`src/rtl/axis_mem_initiator.sv`:
```
// AXI-Stream burst initiator and read-back checker for memory self-test.
// Optional watchdog in WAIT_RX enabled by defining INIT_TIMEOUT_EN.
module axis_mem_initiator #(
    parameter int DATA_WIDTH     = 32,
    parameter int LEN_WIDTH      = 12,
    parameter int TIMEOUT_CYCLES = 1024
) (
    input  logic                    m00_axis_aclk,
    input  logic                    m00_axis_aresetn,
    input  logic                    start,
    input  logic [LEN_WIDTH-1:0]    burst_len,
    input  logic [DATA_WIDTH-1:0]   seed,
    output logic                    busy,
    output logic                    done,
    output logic                    timeout,
    output logic [LEN_WIDTH-1:0]    rx_count,
    output logic [LEN_WIDTH:0]      err_count,
    output logic [DATA_WIDTH-1:0]   m00_axis_tdata,
    output logic [DATA_WIDTH/8-1:0] m00_axis_tstrb,
    output logic                    m00_axis_tvalid,
    output logic                    m00_axis_tlast,
    input  logic                    m00_axis_tready,
    input  logic [DATA_WIDTH-1:0]   s00_axis_tdata,
    input  logic [DATA_WIDTH/8-1:0] s00_axis_tstrb,
    input  logic                    s00_axis_tvalid,
    input  logic                    s00_axis_tlast,
    output logic                    s00_axis_tready
);
    typedef enum logic [1:0] {IDLE, SEND, WAIT_RX, DONE} state_t;

    state_t                 state;
    logic [LEN_WIDTH-1:0]   len_q;
    logic [LEN_WIDTH-1:0]   tx_idx;
    logic [LEN_WIDTH-1:0]   tx_nxt;
    logic [DATA_WIDTH-1:0]  seed_q;
    logic                   rx_seen;
    logic                   tx_hs, rx_hs, rx_is_last, rx_last_hs;
    logic                   start_acc, wd_fire;
    logic                   mism, lerr;
    logic [LEN_WIDTH+1:0]   err_sum;
    logic                   unused_tstrb;

    assign unused_tstrb = ^s00_axis_tstrb;
    assign tx_hs      = m00_axis_tvalid && m00_axis_tready;
    assign rx_hs      = s00_axis_tvalid && s00_axis_tready;
    assign tx_nxt     = tx_idx + 1'b1;
    assign rx_is_last = (rx_count == len_q - 1'b1);
    assign rx_last_hs = rx_hs && rx_is_last;
    assign start_acc  = (state == IDLE) && start && (burst_len != '0);
    assign mism       = (s00_axis_tdata != (seed_q + DATA_WIDTH'(rx_count)));
    assign lerr       = (s00_axis_tlast != rx_is_last);
    assign err_sum    = {1'b0, err_count} + (LEN_WIDTH+2)'(mism) + (LEN_WIDTH+2)'(lerr);

`ifdef INIT_TIMEOUT_EN
    localparam int WDW = $clog2(TIMEOUT_CYCLES + 1);
    logic [WDW-1:0] wd;

    assign wd_fire = (state == WAIT_RX) && !rx_hs && (wd == WDW'(TIMEOUT_CYCLES - 1));

    always_ff @(posedge m00_axis_aclk or negedge m00_axis_aresetn) begin
        if (!m00_axis_aresetn) begin
            wd      <= '0;
            timeout <= 1'b0;
        end else if (start_acc) begin
            wd      <= '0;
            timeout <= 1'b0;
        end else if (state == WAIT_RX) begin
            if (rx_hs)
                wd <= '0;
            else if (wd_fire)
                timeout <= 1'b1;
            else
                wd <= wd + 1'b1;
        end else begin
            wd <= '0;
        end
    end
`else
    assign wd_fire = 1'b0;
    assign timeout = 1'b0;
`endif

    always_ff @(posedge m00_axis_aclk or negedge m00_axis_aresetn) begin
        if (!m00_axis_aresetn) begin
            state           <= IDLE;
            len_q           <= '0;
            seed_q          <= '0;
            tx_idx          <= '0;
            rx_seen         <= 1'b0;
            busy            <= 1'b0;
            done            <= 1'b0;
            rx_count        <= '0;
            err_count       <= '0;
            m00_axis_tdata  <= '0;
            m00_axis_tstrb  <= '0;
            m00_axis_tvalid <= 1'b0;
            m00_axis_tlast  <= 1'b0;
            s00_axis_tready <= 1'b0;
        end else begin
            done <= 1'b0;
            // rx checking runs independently of the tx side while tready is up
            if (rx_hs) begin
                rx_count  <= rx_count + 1'b1;
                err_count <= err_sum[LEN_WIDTH+1] ? '1 : err_sum[LEN_WIDTH:0];
            end
            case (state)
                IDLE: begin
                    if (start_acc) begin
                        len_q           <= burst_len;
                        seed_q          <= seed;
                        tx_idx          <= '0;
                        rx_count        <= '0;
                        err_count       <= '0;
                        rx_seen         <= 1'b0;
                        busy            <= 1'b1;
                        m00_axis_tvalid <= 1'b1;
                        m00_axis_tdata  <= seed;
                        m00_axis_tstrb  <= '1;
                        m00_axis_tlast  <= (burst_len == LEN_WIDTH'(1));
                        s00_axis_tready <= 1'b1;
                        state           <= SEND;
                    end
                end
                SEND: begin
                    if (rx_last_hs)
                        rx_seen <= 1'b1;
                    if (tx_hs) begin
                        tx_idx <= tx_nxt;
                        if (m00_axis_tlast) begin
                            m00_axis_tvalid <= 1'b0;
                            // the final rx beat may already have come back during SEND
                            if (rx_seen || rx_last_hs) begin
                                done            <= 1'b1;
                                busy            <= 1'b0;
                                s00_axis_tready <= 1'b0;
                                state           <= DONE;
                            end else begin
                                state <= WAIT_RX;
                            end
                        end else begin
                            m00_axis_tdata <= seed_q + DATA_WIDTH'(tx_nxt);
                            m00_axis_tlast <= (tx_nxt == len_q - 1'b1);
                        end
                    end
                end
                WAIT_RX: begin
                    if (rx_last_hs || wd_fire) begin
                        done            <= 1'b1;
                        busy            <= 1'b0;
                        s00_axis_tready <= 1'b0;
                        state           <= DONE;
                    end
                end
                default: state <= IDLE;
            endcase
        end
    end
endmodule
```
`config.mk`:
```
export PLATFORM = asap7
export DESIGN_NAME = axis_mem_initiator
export DESIGN_NICKNAME = d
export VERILOG_FILES = /design/src/rtl/axis_mem_initiator.sv
export SDC_FILE = /design/constraint.sdc
export NUM_CORES = 1
export LEC_CHECK = 0
export ABC_AREA = 0
export BUFFER_PORTS_ARGS = -buffer_cell BUFx4_ASAP7_75t_R
export CAP_MARGIN = 20
export CORE_AREA = 1 1 19.7 19.9
export CORNER = WC
export DETAILED_ROUTE_END_ITERATION = 8
export DIE_AREA = 0 0 20.7 20.9
export PLACE_DENSITY_LB_ADDON = 0.15
export SLEW_MARGIN = 5
export SYNTH_ARGS = -nofsm -noshare
export SYNTH_HDL_FRONTEND = slang
export SYNTH_SLANG_ARGS = --single-unit
```
`constraint.sdc`:
```
# times in ps, capacitances in fF
create_clock -name m00_axis_aclk -period 1825 [get_ports m00_axis_aclk]
set_input_delay 273.75 -clock m00_axis_aclk [delete_from_list [all_inputs] [get_ports m00_axis_aclk]]
set_output_delay 273.75 -clock m00_axis_aclk [all_outputs]
set_load 0.5 [all_outputs]
```
# Yosys cells after proc, flatten, opt, wreduce, memory -nomap -nowiden
# Index checks and enable logic that the tools add are counted.
# totals
in_bits	86
regBits	121
elab_cells	92
out_inout_bits	67
# op_classes
n_eq_ne	14
muxes	41
n_addsub	7
reduce_logical	17
# ops
op	n
$mux W32	3
$add A32 B12 Y32	2
$pmux W32 S2	1
$mux W12	5
$mux W13	4
$ne A32 B32 Y1	1
$add A12 B1 Y12 const B	2
$eq A12 B12 Y1	2
$pmux W12 S2	1
$mux W1	17
$add A13 B1 Y14	1
$add A14 B1 Y14	1
$ne A2 B2 Y1 const B	7
$eq A12 B1 Y1 const B	1
$reduce_and A4 Y1	3
$reduce_bool A12 Y1	1
$sub A12 B1 Y12 const B	1
$mux W2	4
$pmux W1 S2	4
$pmux W2 S3	1
$reduce_and A3 Y1	2
$reduce_and A6 Y1	1
$logic_and A1 B1 Y1	5
$pmux W1 S3	1
other kinds (8)	8

# Depth between registers and ports, before layout
# Gate-level depths: netlist (run 1).
# depth
word_depth	8
ltp_mapped	25
ltp_nobuf	22

# Worst setup path before layout (run 1)
# No wires, ideal clock.
# synth_timing
kind	flip-flop to flip-flop
from	reg rx_count[0]
to	reg err_count[8]
setup_ps	33.9
synth_period_minus_slack_ps	1223.8
slack_ps	601.2
t_arrival_ps	1189.9
t_required_ps	1791.1
path_stages_with_launch	26
cell_sequence	DFFASRHQNx1 OR2x2 INVx1 FAx1 MAJx2 AO21x1 AOI221x1 OA21x2 AOI21x1 BUFx2 BUFx2 NOR2x1 XNOR2x2 AND4x1 NAND3x1 OR5x1 FAx1 OR4x1 OR3x1 OR3x1 OR3x1 OR4x1 NOR2x1 BUFx2 AO21x1 AND2x2
# synth_via
elab_chain_len	8
# synth_rtl
element	line	rtl
from (decl)	16	output logic [LEN_WIDTH-1:0] rx_count,
from (signal assigned)	103	rx_count <= rx_count + 1'b1;
$add A32 B12 Y32	50	assign mism = (s00_axis_tdata != (seed_q + DATA_WIDTH'(rx_count)));
$ne A32 B32 Y1	50	
$add A13 B1 Y14	52	assign err_sum = {1'b0, err_count} + (LEN_WIDTH+2)'(mism) + (LEN_WIDTH+2)'(lerr);
$add A14 B1 Y14 (*)	52	
$mux W13 (*)	104	err_count <= err_sum[LEN_WIDTH+1] ? '1 : err_sum[LEN_WIDTH:0];
$mux W13 (*)	102	if (rx_hs) begin
$mux W13	108	if (start_acc) begin
$mux W13 (*)	106	case (state)
to (signal assigned)	104	
to (decl)	17	output logic [LEN_WIDTH:0] err_count,
# Mark *: on every way between the ends. The rest lies on a longest branch, timed or not.
# A chain may end at the register's enable or synchronous reset.

# Worst setup path after layout (run 1)
# Same ends and word-level chain as after synthesis.

==> results of run 1 <==
==> report_power, final <==
group	internal, mW	switching, mW
clock	0.0439	0.0273
combinational	0.172	0.122
sequential	0.100	0.0453
total	0.316	0.194
==> synthesized netlist by cell type (all sizes together), types with 15 or more instances <==
| library cell | n |
|---|---|
| AND3 | 49 |
| OA21 | 42 |
| AND2 | 32 |
| AOI21 | 23 |
| DFFASRHQN | 121 |
| MAJ | 15 |
| XNOR2 | 113 |
| OR3 | 45 |
| INV | 99 |
| AO21 | 89 |
| XOR2 | 24 |
| OR2 | 24 |
| OAI21 | 33 |
| NAND2 | 42 |
| BUF | 85 |
| OR4 | 27 |
| OR5 | 19 |
| NOR2 | 51 |
| OA211 | 19 |
==> how the worst max path moves through the flow <==
stage,end,cells past startpoint
2_1_floorplan,err_count[8],25
3_3_place_gp,err_count[8],23
3_5_place_dp,err_count[6],23
4_1_cts,err_count[8],23
5_1_grt,err_count[8],23
6_report,err_count[8],23
==> state kept, by name, summed over array words and instances, names as in the netlist, 2 cells and up <==
register	count
len_q	12
state	2
err_count	13
m00_axis_tdata	32
tx_idx	12
rx_count	12
seed_q	32
==> area by class of cell <==
type                            count  area share
Inverter                           99      0.0267
Sequential cell                   121       0.283
Timing Repair Buffer              157      0.0974
Clock buffer                       25      0.0297
Clock inverter                      7     0.00378
Tap cell                          138      0.0248
Tie cell                          122      0.0329
Multi-Input combinational cell    713       0.502
==> worst max-delay path, cell delays in order, from the launching register on <==
cell and delay, ps:
DFFASRHQNx1 130, OR2x2 54, INVx1 20, FAx1 43, MAJx2 65, AO21x1 42
AOI221x1 37, OA21x2 49, AOI21x1 15, BUFx2 70, OR3x1 73, OR4x1 70
XNOR2x1 20, OR5x1 33, OR5x1 46, FAx1 52, OR4x1 78, OR3x1 65
OR3x1 65, OR3x1 69, OR4x1 72, NOR2x1 63, AO21x1 43, AND2x2 29
==> layer usage <==
layer  share of wire  global-route usage  vias to the layer above
M1                 -                   -                     3758
M2              0.43               0.235                     5771
M3              0.47               0.180                      528
M4             0.075              0.0214                       98
M5             0.030              0.0261                        0
M6                 0                   0                        0
M7                 0                   0                        -
==> through the flow <==
step | setup slack, ps | utilization | power, mW
detailed placement | 480 | 0.451 | 0.443
global placement | 485 | 0.451 | 0.441
floorplan | 601 | - | 0.392
CTS | 475 | 0.467 | 0.515
global route | 423 | 0.467 | 0.533
finish | 477 | 0.467 | 0.512
==> cells by family after synthesis <==
kind of cell	after synthesis	share of synthesized area
simple gates	312	0.213
compound gates	246	0.197
buf+inv	184	0.0790
xor+xnor	137	0.159
flops	121	0.332
fa+ha+maj	18	0.0187
other cells	2	0.000633
==> reports/summary.txt, run 1 <==
crit path time final = 1348 ps
Die ar. = 433 um^2
CORE AREA = 347 um^2
Cells after Synth = 1020
routed wl M3 = 1570 um
Vias/cell = 7.35
reg-to-reg endpoint = err_count[8]
CP Launch Point = rx_count[0]
area of the multi-input gates = 81.3 um^2
register area = 45.9 um^2
M4 routed WL = 251 um
Iter 0 DRT Violations = 209
Tightest Pin Transition = 287 ps
Slew headroom = 0.103
Non-Filler Instances = 1382
clock sinks = 121
synth top area cells = DFFASRHQNx1, XNOR2x2, AO21x1
most common cell after layout, fill and taps aside = BUFx4
Worst Path Required = 1919 ps
reg2reg start = rx_count[0]
Post-CTS Setup Bufs = 0
post-synth top area share = 0.332
CP arrival = 1442 ps
Final Slew Violations = 0
floorplan row count = 69
GPL Wtd Cong = 0.553
DR vias = 10200
MaxCap Viol Count = 0
router iterations before antenna repair = 4
CTS clk-pin slew, worst paths = 22 ps
Initial Utilization = 0.398
io pins = 153
placed inst area = 157 um^2
H-tree levels = 4
GR Util All Layers = 0.0944
Sum Neg Setup Slack = 0 ps
n_diodes = 0
Layout Skew = 8.44 ps
PD cells = 3160 nW/um^2
sequential share of the synthesized area = 0.332
reg2reg path depth = 23
Post-Route WL = 3350 um
die width = 20.7 um
synth unique cells = 46
Routed Antenna Nets = 0
top_reg_cell synth = DFFASRHQNx1
Max IR drop VDD = 1070 uV
flops & latches, synth = 121
DP Wirelength = 2510 um
Achievable Freq = 742 MHz
largest net degree at the start of global routing = 72
crit path kind = flop to flop
wire length per cell = 2.42 um
GR Overflow Total = 0
CTS tree = done
clock latency on the worst-skew pair = 127 ps
status = finished clean
Hold Path End = m00_axis_tstrb[0]
reg2reg setup slack = 477 ps
Die Height = 20.9 um
crit end category = flop
static leakage = 1710 nW
crit start category = flop
CTS Buffer Depth = 2
FFs w/ async S/R, synth = 1.00
vias in the first global route = 9080
WL M2 = 1430 um
CTS Buf Count = 17
Final period util = 0.738
fraction of layout cells with a size suffix above 1 = 0.384
Finished Cell Area = 162 um^2
Final Hold Viols = 0
Final nets = 1320
dpl cells = 1350
DRC violations left = 0
Layout fillers = 1894
final setup fails = 0
hold-critical path depth = 1
RSZ-0062 raised after global routing = false
PortBufs = 147
synthesis-to-finish area growth = 17.3%
Clock Root Buffer = BUFx4
first-pass GRT wire length = 5060 um
post-synthesis instance area = 138 um^2
CP Max Fanout = 22
Min Hold Slack = 83.0 ps
Post-CTS Hold Fix Bufs = 0
most frequent cells in the layout = BUFx4, DFFASRHQNx1, TIEHIx1, XNOR2x2, INVx1
HP Start = m00_axis_tstrb[0]
number of gates resized after CTS = 0
leading area contributor after synthesis = DFFASRHQNx1
Mean Syn Cell Area = 0.135 um^2
yosys warns = 1
Hold Path Class = flop to flop
Note: power is estimated with default switching activity, not from simulation.
==> inputs of run 2 (changes only) <==
clock period = 1150 ps   (was 1825 ps; I/O delays follow)
==> reports/summary.txt, run 2 (synthesis gave the netlist of run 1 again) <==
clock latency on the worst-skew pair = 127 ps (about the same)
sequential share of power = 0.260 (-0.024)
Max IR drop VDD = 1390 uV (+30%)
vias in the first global route = 9283 (+2.2%)
most frequent cells in the layout = BUFx4, DFFASRHQNx1, TIEHIx1, XNOR2x2, INVx1
register area = 45.9 um^2 (unchanged)
CORE AREA = 347 um^2 (unchanged)
reg2reg start = seed_q[0]
GR Util All Layers = 0.0955 (+0.00117)
final setup fails = 0 (unchanged)
crit end category = flop
fraction of layout cells with a size suffix above 1 = 0.408 (+0.0238)
reg2reg setup slack = 29 ps (-448 ps)
CTS clk-pin slew, worst paths = 23 ps (about the same)
CP Max Fanout = 5 (-77%)
io pins = 153 (unchanged)
Final period util = 0.974 (+0.236)
Finished Cell Area = 166 um^2 (+2.6%)
NetSw = 0.312 mW (+60%)
synthesis-to-finish area growth = 20.3%
Layout fillers = 1923 (+1.5%)
Non-Filler Instances = 1427 (+3.3%)
largest net degree at the start of global routing = 72 (unchanged)
GR Overflow Total = 0 (unchanged)
router iterations before antenna repair = 4 (unchanged)
dpl cells = 1377 (+2.0%)
PortBufs = 147 (unchanged)
routed wl M3 = 1560 um (-0.26%)
M4 routed WL = 275 um (+9.6%)
CTS tree = done
H-tree levels = 4 (unchanged)
WL M2 = 1480 um (+3.6%)
status = finished clean
die width = 20.7 um (unchanged)
Iter 0 DRT Violations = 173 (-17%)
Comb power frac = 0.605 (+0.029)
clock sinks = 121 (unchanged)
Worst Path Required = 1243 ps (-676 ps)
placed inst area = 159 um^2 (+1.3%)
Final nets = 1365 (+3.4%)
Clock Root Buffer = BUFx4
Post-Route WL = 3420 um (+2.1%)
floorplan row count = 69 (unchanged)
static leakage = 1780 nW (+4.5%)
crit path kind = flop to flop
leading registers by flop count = m00_axis_tdata: 32 flops, seed_q: 32 flops, err_count: 13 flops
wire length per cell = 2.40 um (-1.2%)
clock share of power = 0.135 (-0.004)
Slew headroom = 0.114 (+0.0101)
most common cell after layout, fill and taps aside = BUFx4
n_diodes = 0 (unchanged)
Hold Path Class = input pin to asynchronous set/reset pin
Achievable Freq = 892 MHz (+20%)
Final Slew Violations = 0 (unchanged)
Highest Signal Layer = M5
Vias/cell = 7.28 (-0.97%)
CTS Buffer Depth = 2 (unchanged)
crit path time final = 1121 ps (-227 ps)
Initial Utilization = 0.398 (unchanged)
DRC violations left = 0 (unchanged)
reg-to-reg endpoint = err_count[0]
first-pass GRT wire length = 5120 um (+1.2%)
Layout Skew = 7.86 ps (-0.581 ps)
GPL Wtd Cong = 0.561 (+1.5%)
reg2reg path depth = 22 (-4.3%)
DP Wirelength = 2540 um (+1.4%)
Tightest Pin Transition = 284 ps (-3.24 ps)
Die ar. = 433 um^2 (unchanged)
MaxCap Viol Count = 0 (unchanged)
area of the multi-input gates = 81.5 um^2 (+0.32%)
Routed Antenna Nets = 0 (unchanged)
crit start category = flop
CP arrival = 1213 ps (-228 ps)
Die Height = 20.9 um (unchanged)
DR vias = 10400 (+2.3%)
CTS Buf Count = 17 (unchanged)
internal power = 0.509 mW (+61%)
Sw Share = 0.379 (about the same)
PD cells = 4950 nW/um^2 (+57%)
Final Hold Viols = 0 (unchanged)
==> run 2: cell types whose count changed in the layout (fill, tap and decap cells not counted), moves of 2 or more <==
cell,change
BUFx2,+40
BUFx16f,+2
BUFx6f,+4
INVx4,-2
NOR2x2,+3
BUFx10,-2
NOR2x1,-2
==> run 2: worst max-delay path by stage <==
stage | start | endpoint | slack [ps] | cells after the start
after floorplan | rx_count[0] | err_count[8] | -13 | 25
after global placement | seed_q[0] | err_count[10] | 7 | 23
after detailed placement | seed_q[0] | err_count[1] | 1 | 23
after CTS | seed_q[0] | err_count[4] | 17 | 23
after global routing | seed_q[0] | err_count[4] | -6 | 23
final | seed_q[0] | err_count[0] | 29 | 22
==> run 2: critical path, stage by stage (launching register included) <==
cell and delay [ps]:
DFFASRHQNx1 93, OR2x2 47, INVx2 16, FAx1 37, MAJx2 58, AO21x1 40
AOI221x1 36, OA21x2 46, AOI21x1 31, BUFx6f 39, OR4x1 56, XNOR2x2 41
AND5x1 40, NAND3x1 18, OR5x1 49, FAx1 46, OR4x1 65, OR3x1 51
OR3x1 49, OR3x1 48, OR4x1 81, NOR2x1 48, OA21x2 47
==> run 2: final cells by class <==
type | count | area share
clock buffers | 25 | 0.0280
clock inverters | 7 | 0.00395
inverters | 99 | 0.0261
multi-input cells | 714 | 0.491
flip-flops and latches | 121 | 0.276
well taps | 138 | 0.0242
tie cells | 122 | 0.0321
repair buffers | 201 | 0.119
==> run 2: layer usage <==
layer,vias up,GRT usage
M7,-,0
M1,3849,-
M5,0,0.0268
M6,0,0
M3,538,0.178
M4,91,0.0251
M2,5906,0.239
==> run 2: power by group through the flow <==
stage	logic [mW]	clock network, mW	registers [mW]
finish	0.497	0.111	0.214
CTS	0.496	0.113	0.214
floorplan	0.431	0	0.191
global route	0.522	0.116	0.219
global placement	0.491	0	0.215
detailed placement	0.494	0	0.216
==> run 2: per-stage QoR <==
| stage | hold WS (ps) | worst slack, ps | power (mW) | setup TNS (ps) | util |
|---|---|---|---|---|---|
| 2_1_floorplan | 78.2 | -13.3 | 0.621 | -53.0 | - |
| 3_3_place_gp | 81.5 | 7.31 | 0.706 | 0 | 0.457 |
| 3_5_place_dp | 81.9 | 1.28 | 0.710 | 0 | 0.457 |
| 4_1_cts | 81.5 | 16.9 | 0.822 | 0 | 0.473 |
| 5_1_grt | 59.6 | -6.29 | 0.857 | -44.7 | 0.479 |
| 6_report | 70.5 | 29.5 | 0.823 | 0 | 0.479 |
==> run 2: repair_timing <==
| item | CTS | global route |
|---|---|---|
| gates cloned | 0 | 2 |
| setup buffers | 0 | 14 |
| pin swaps | 0 | 11 |
| hold buffers | 0 | 0 |
| endpoints found under the setup margin | 5 | 12 |
| resized for setup | 1 | 3 |
==> inputs of run 3 (changes only) <==
BUFFER_PORTS_ARGS = -buffer_cell BUFx2_ASAP7_75t_R   (was -buffer_cell BUFx4_ASAP7_75t_R)
GPL_TIMING_DRIVEN = 0   (was not set)
clock period = 1320 ps   (was 1150 ps; I/O delays follow)
==> reports/summary.txt, run 3 (synthesis gave the netlist of run 1 again) <==
CP arrival = 1357 ps (+144 ps)
Hold Path Class = input pin to asynchronous set/reset pin
leading registers by flop count = m00_axis_tdata: 32 flops, seed_q: 32 flops, err_count: 13 flops
Die ar. = 433 um^2 (unchanged)
Final nets = 1406 (+3.0%)
Initial Utilization = 0.398 (unchanged)
PortBufs = 147 (unchanged)
Final Hold Viols = 0 (unchanged)
M4 routed WL = 353 um (+28%)
max incr delay on CP = 81 ps (-12 ps)
first-pass GRT wire length = 5520 um (+7.8%)
crit end category = flop
area of the multi-input gates = 81.3 um^2 (-0.34%)
CTS clk-pin slew, worst paths = 24 ps (about the same)
GR Util All Layers = 0.105 (+0.00909)
die width = 20.7 um (unchanged)
GPL Wtd Cong = 0.561 (about the same)
Die Height = 20.9 um (unchanged)
register area = 45.9 um^2 (unchanged)
H-tree levels = 4 (unchanged)
Min Hold Slack = 68.0 ps (-2.45 ps)
WL M2 = 1550 um (+5.1%)
Iter 0 DRT Violations = 227 (+31%)
Slew headroom = 0.622 (+0.508)
DP Wirelength = 2890 um (+13%)
Crit-path slowest cell = DFFASRHQNx1
largest net degree at the start of global routing = 45 (-38%)
final setup fails = 0 (unchanged)
vias in the first global route = 9411 (+1.4%)
io pins = 153 (unchanged)
most common cell after layout, fill and taps aside = BUFx2
DR vias = 10800 (+4.3%)
Achievable Freq = 792 MHz (-11%)
CTS Buf Count = 17 (unchanged)
dpl cells = 1427 (+3.6%)
router iterations before antenna repair = 4 (unchanged)
RSZ-0062 raised after global routing = false
Tightest Pin Transition = 121 ps (-163 ps)
wire length per cell = 2.55 um (+6.6%)
floorplan row count = 69 (unchanged)
crit start category = flop
clock latency on the worst-skew pair = 127 ps (about the same)
Worst Path Required = 1414 ps (+172 ps)
routed wl M3 = 1750 um (+12%)
Layout fillers = 1916 (-0.36%)
Max IR drop VDD = 1230 uV (-11%)
Non-Filler Instances = 1467 (+2.8%)
Sum Neg Setup Slack = 0 ps (unchanged)
CTS Buffer Depth = 2 (unchanged)
PD cells = 4390 nW/um^2 (-11%)
Layout Skew = 8.49 ps (+0.636 ps)
Top cell by count, worst path = OR3x1
n_diodes = 0 (unchanged)
Routed Antenna Nets = 0 (unchanged)
Post-Route WL = 3750 um (+9.6%)
clock sinks = 121 (unchanged)
CP Max Fanout = 10 (+5)
static leakage = 1730 nW (-3.3%)
fraction of layout cells with a size suffix above 1 = 0.424 (+0.0156)
MaxCap Viol Count = 0 (unchanged)
most frequent cells in the layout = BUFx2, DFFASRHQNx1, TIEHIx1, XNOR2x2, INVx1
Final period util = 0.956 (-0.0180)
Vias/cell = 7.38 (+1.4%)
synthesis-to-finish area growth = 19.4%
CORE AREA = 347 um^2 (unchanged)
Post-CTS Hold Fix Bufs = 0 (unchanged)
DRC violations left = 0 (unchanged)
CTS tree = done
crit path time final = 1262 ps (+142 ps)
GR Overflow Total = 0 (unchanged)
crit path kind = flop to flop
Final Slew Violations = 0 (unchanged)
status = finished clean
Clock Root Buffer = BUFx4
==> run 3: cell count changes in the layout (fill, tap and decap cells not counted), moves of 2 or more <==
cell and change:
BUFx6f +2, NOR2x2 -3, NOR2x1 +2, INVx4 +2, BUFx3 +4, BUFx4 -146
BUFx2 +181
==> run 3: worst paths after layout <==
check	startpoint	to	slack, ps	cells after the start
setup / recovery	rx_count[1]	err_count[8]	58	25
hold / removal	m00_axis_aresetn	m00_axis_tstrb[0]	68	1
min in group m00_axis_aclk	m00_axis_tstrb[0]	m00_axis_tstrb[0]	83	1
hold reg to reg	m00_axis_tstrb[0]	m00_axis_tstrb[0]	83	1
max in group asynchronous	m00_axis_aresetn	seed_q[9]	1113	2
setup reg to reg	rx_count[1]	err_count[8]	58	25
==> run 3: stage by stage <==
stage | utilization | cell area (um^2) | worst slack (ps) | total power [mW]
after floorplan | - | 143 | 96.2 | 0.541
after global placement | 0.456 | 158 | -65.8 | 0.622
after detailed placement | 0.458 | 159 | -71.3 | 0.624
after CTS | 0.474 | 165 | 2.66 | 0.724
after global routing | 0.475 | 165 | 10.6 | 0.751
final | 0.475 | 165 | 57.6 | 0.724
==> run 3: layout make-up <==
cell class	instances	share of cell area
flip-flops and latches	121	0.278
clock inverters	7	0.00398
plain buffers	85	0.0405
well taps	138	0.0244
inverters	99	0.0263
tie cells	122	0.0323
clock buffers	24	0.0279
repair buffers	158	0.0740
multi-input cells	713	0.493
==> run 3: per-layer routing <==
metal,vias to the layer above,global-route usage,share of wire
M6,0,0,0
M3,654,0.201,0.47
M5,0,0.0221,0.024
M7,-,0,0
M2,6155,0.260,0.41
M4,91,0.0281,0.094
M1,3929,-,-
==> run 3: critical path, delay by kind of cell (launching register included) <==
family	cells	cell delay (ps)
AND/OR/NAND/NOR	11	525
buffers and inverters	5	212
AO/OA/AOI/OAI	5	193
adder cells (fa/ha/maj)	3	167
flip-flops	1	81
XOR/XNOR	1	44
==> run 3: what timing repair did <==
item                       4_1_cts  5_1_grt
setup endpoints to repair       11       10
pin swaps                        3        6
resized for setup                4        1
setup buffers                    4        5
==> run 3: where the power goes <==
part | switching (mW) | internal (mW) | total (mW)
Clock | 0.0391 | 0.0585 | 0.0976
Combinational | 0.215 | 0.242 | 0.459
Sequential | 0.0288 | 0.138 | 0.168
Total | 0.283 | 0.439 | 0.724
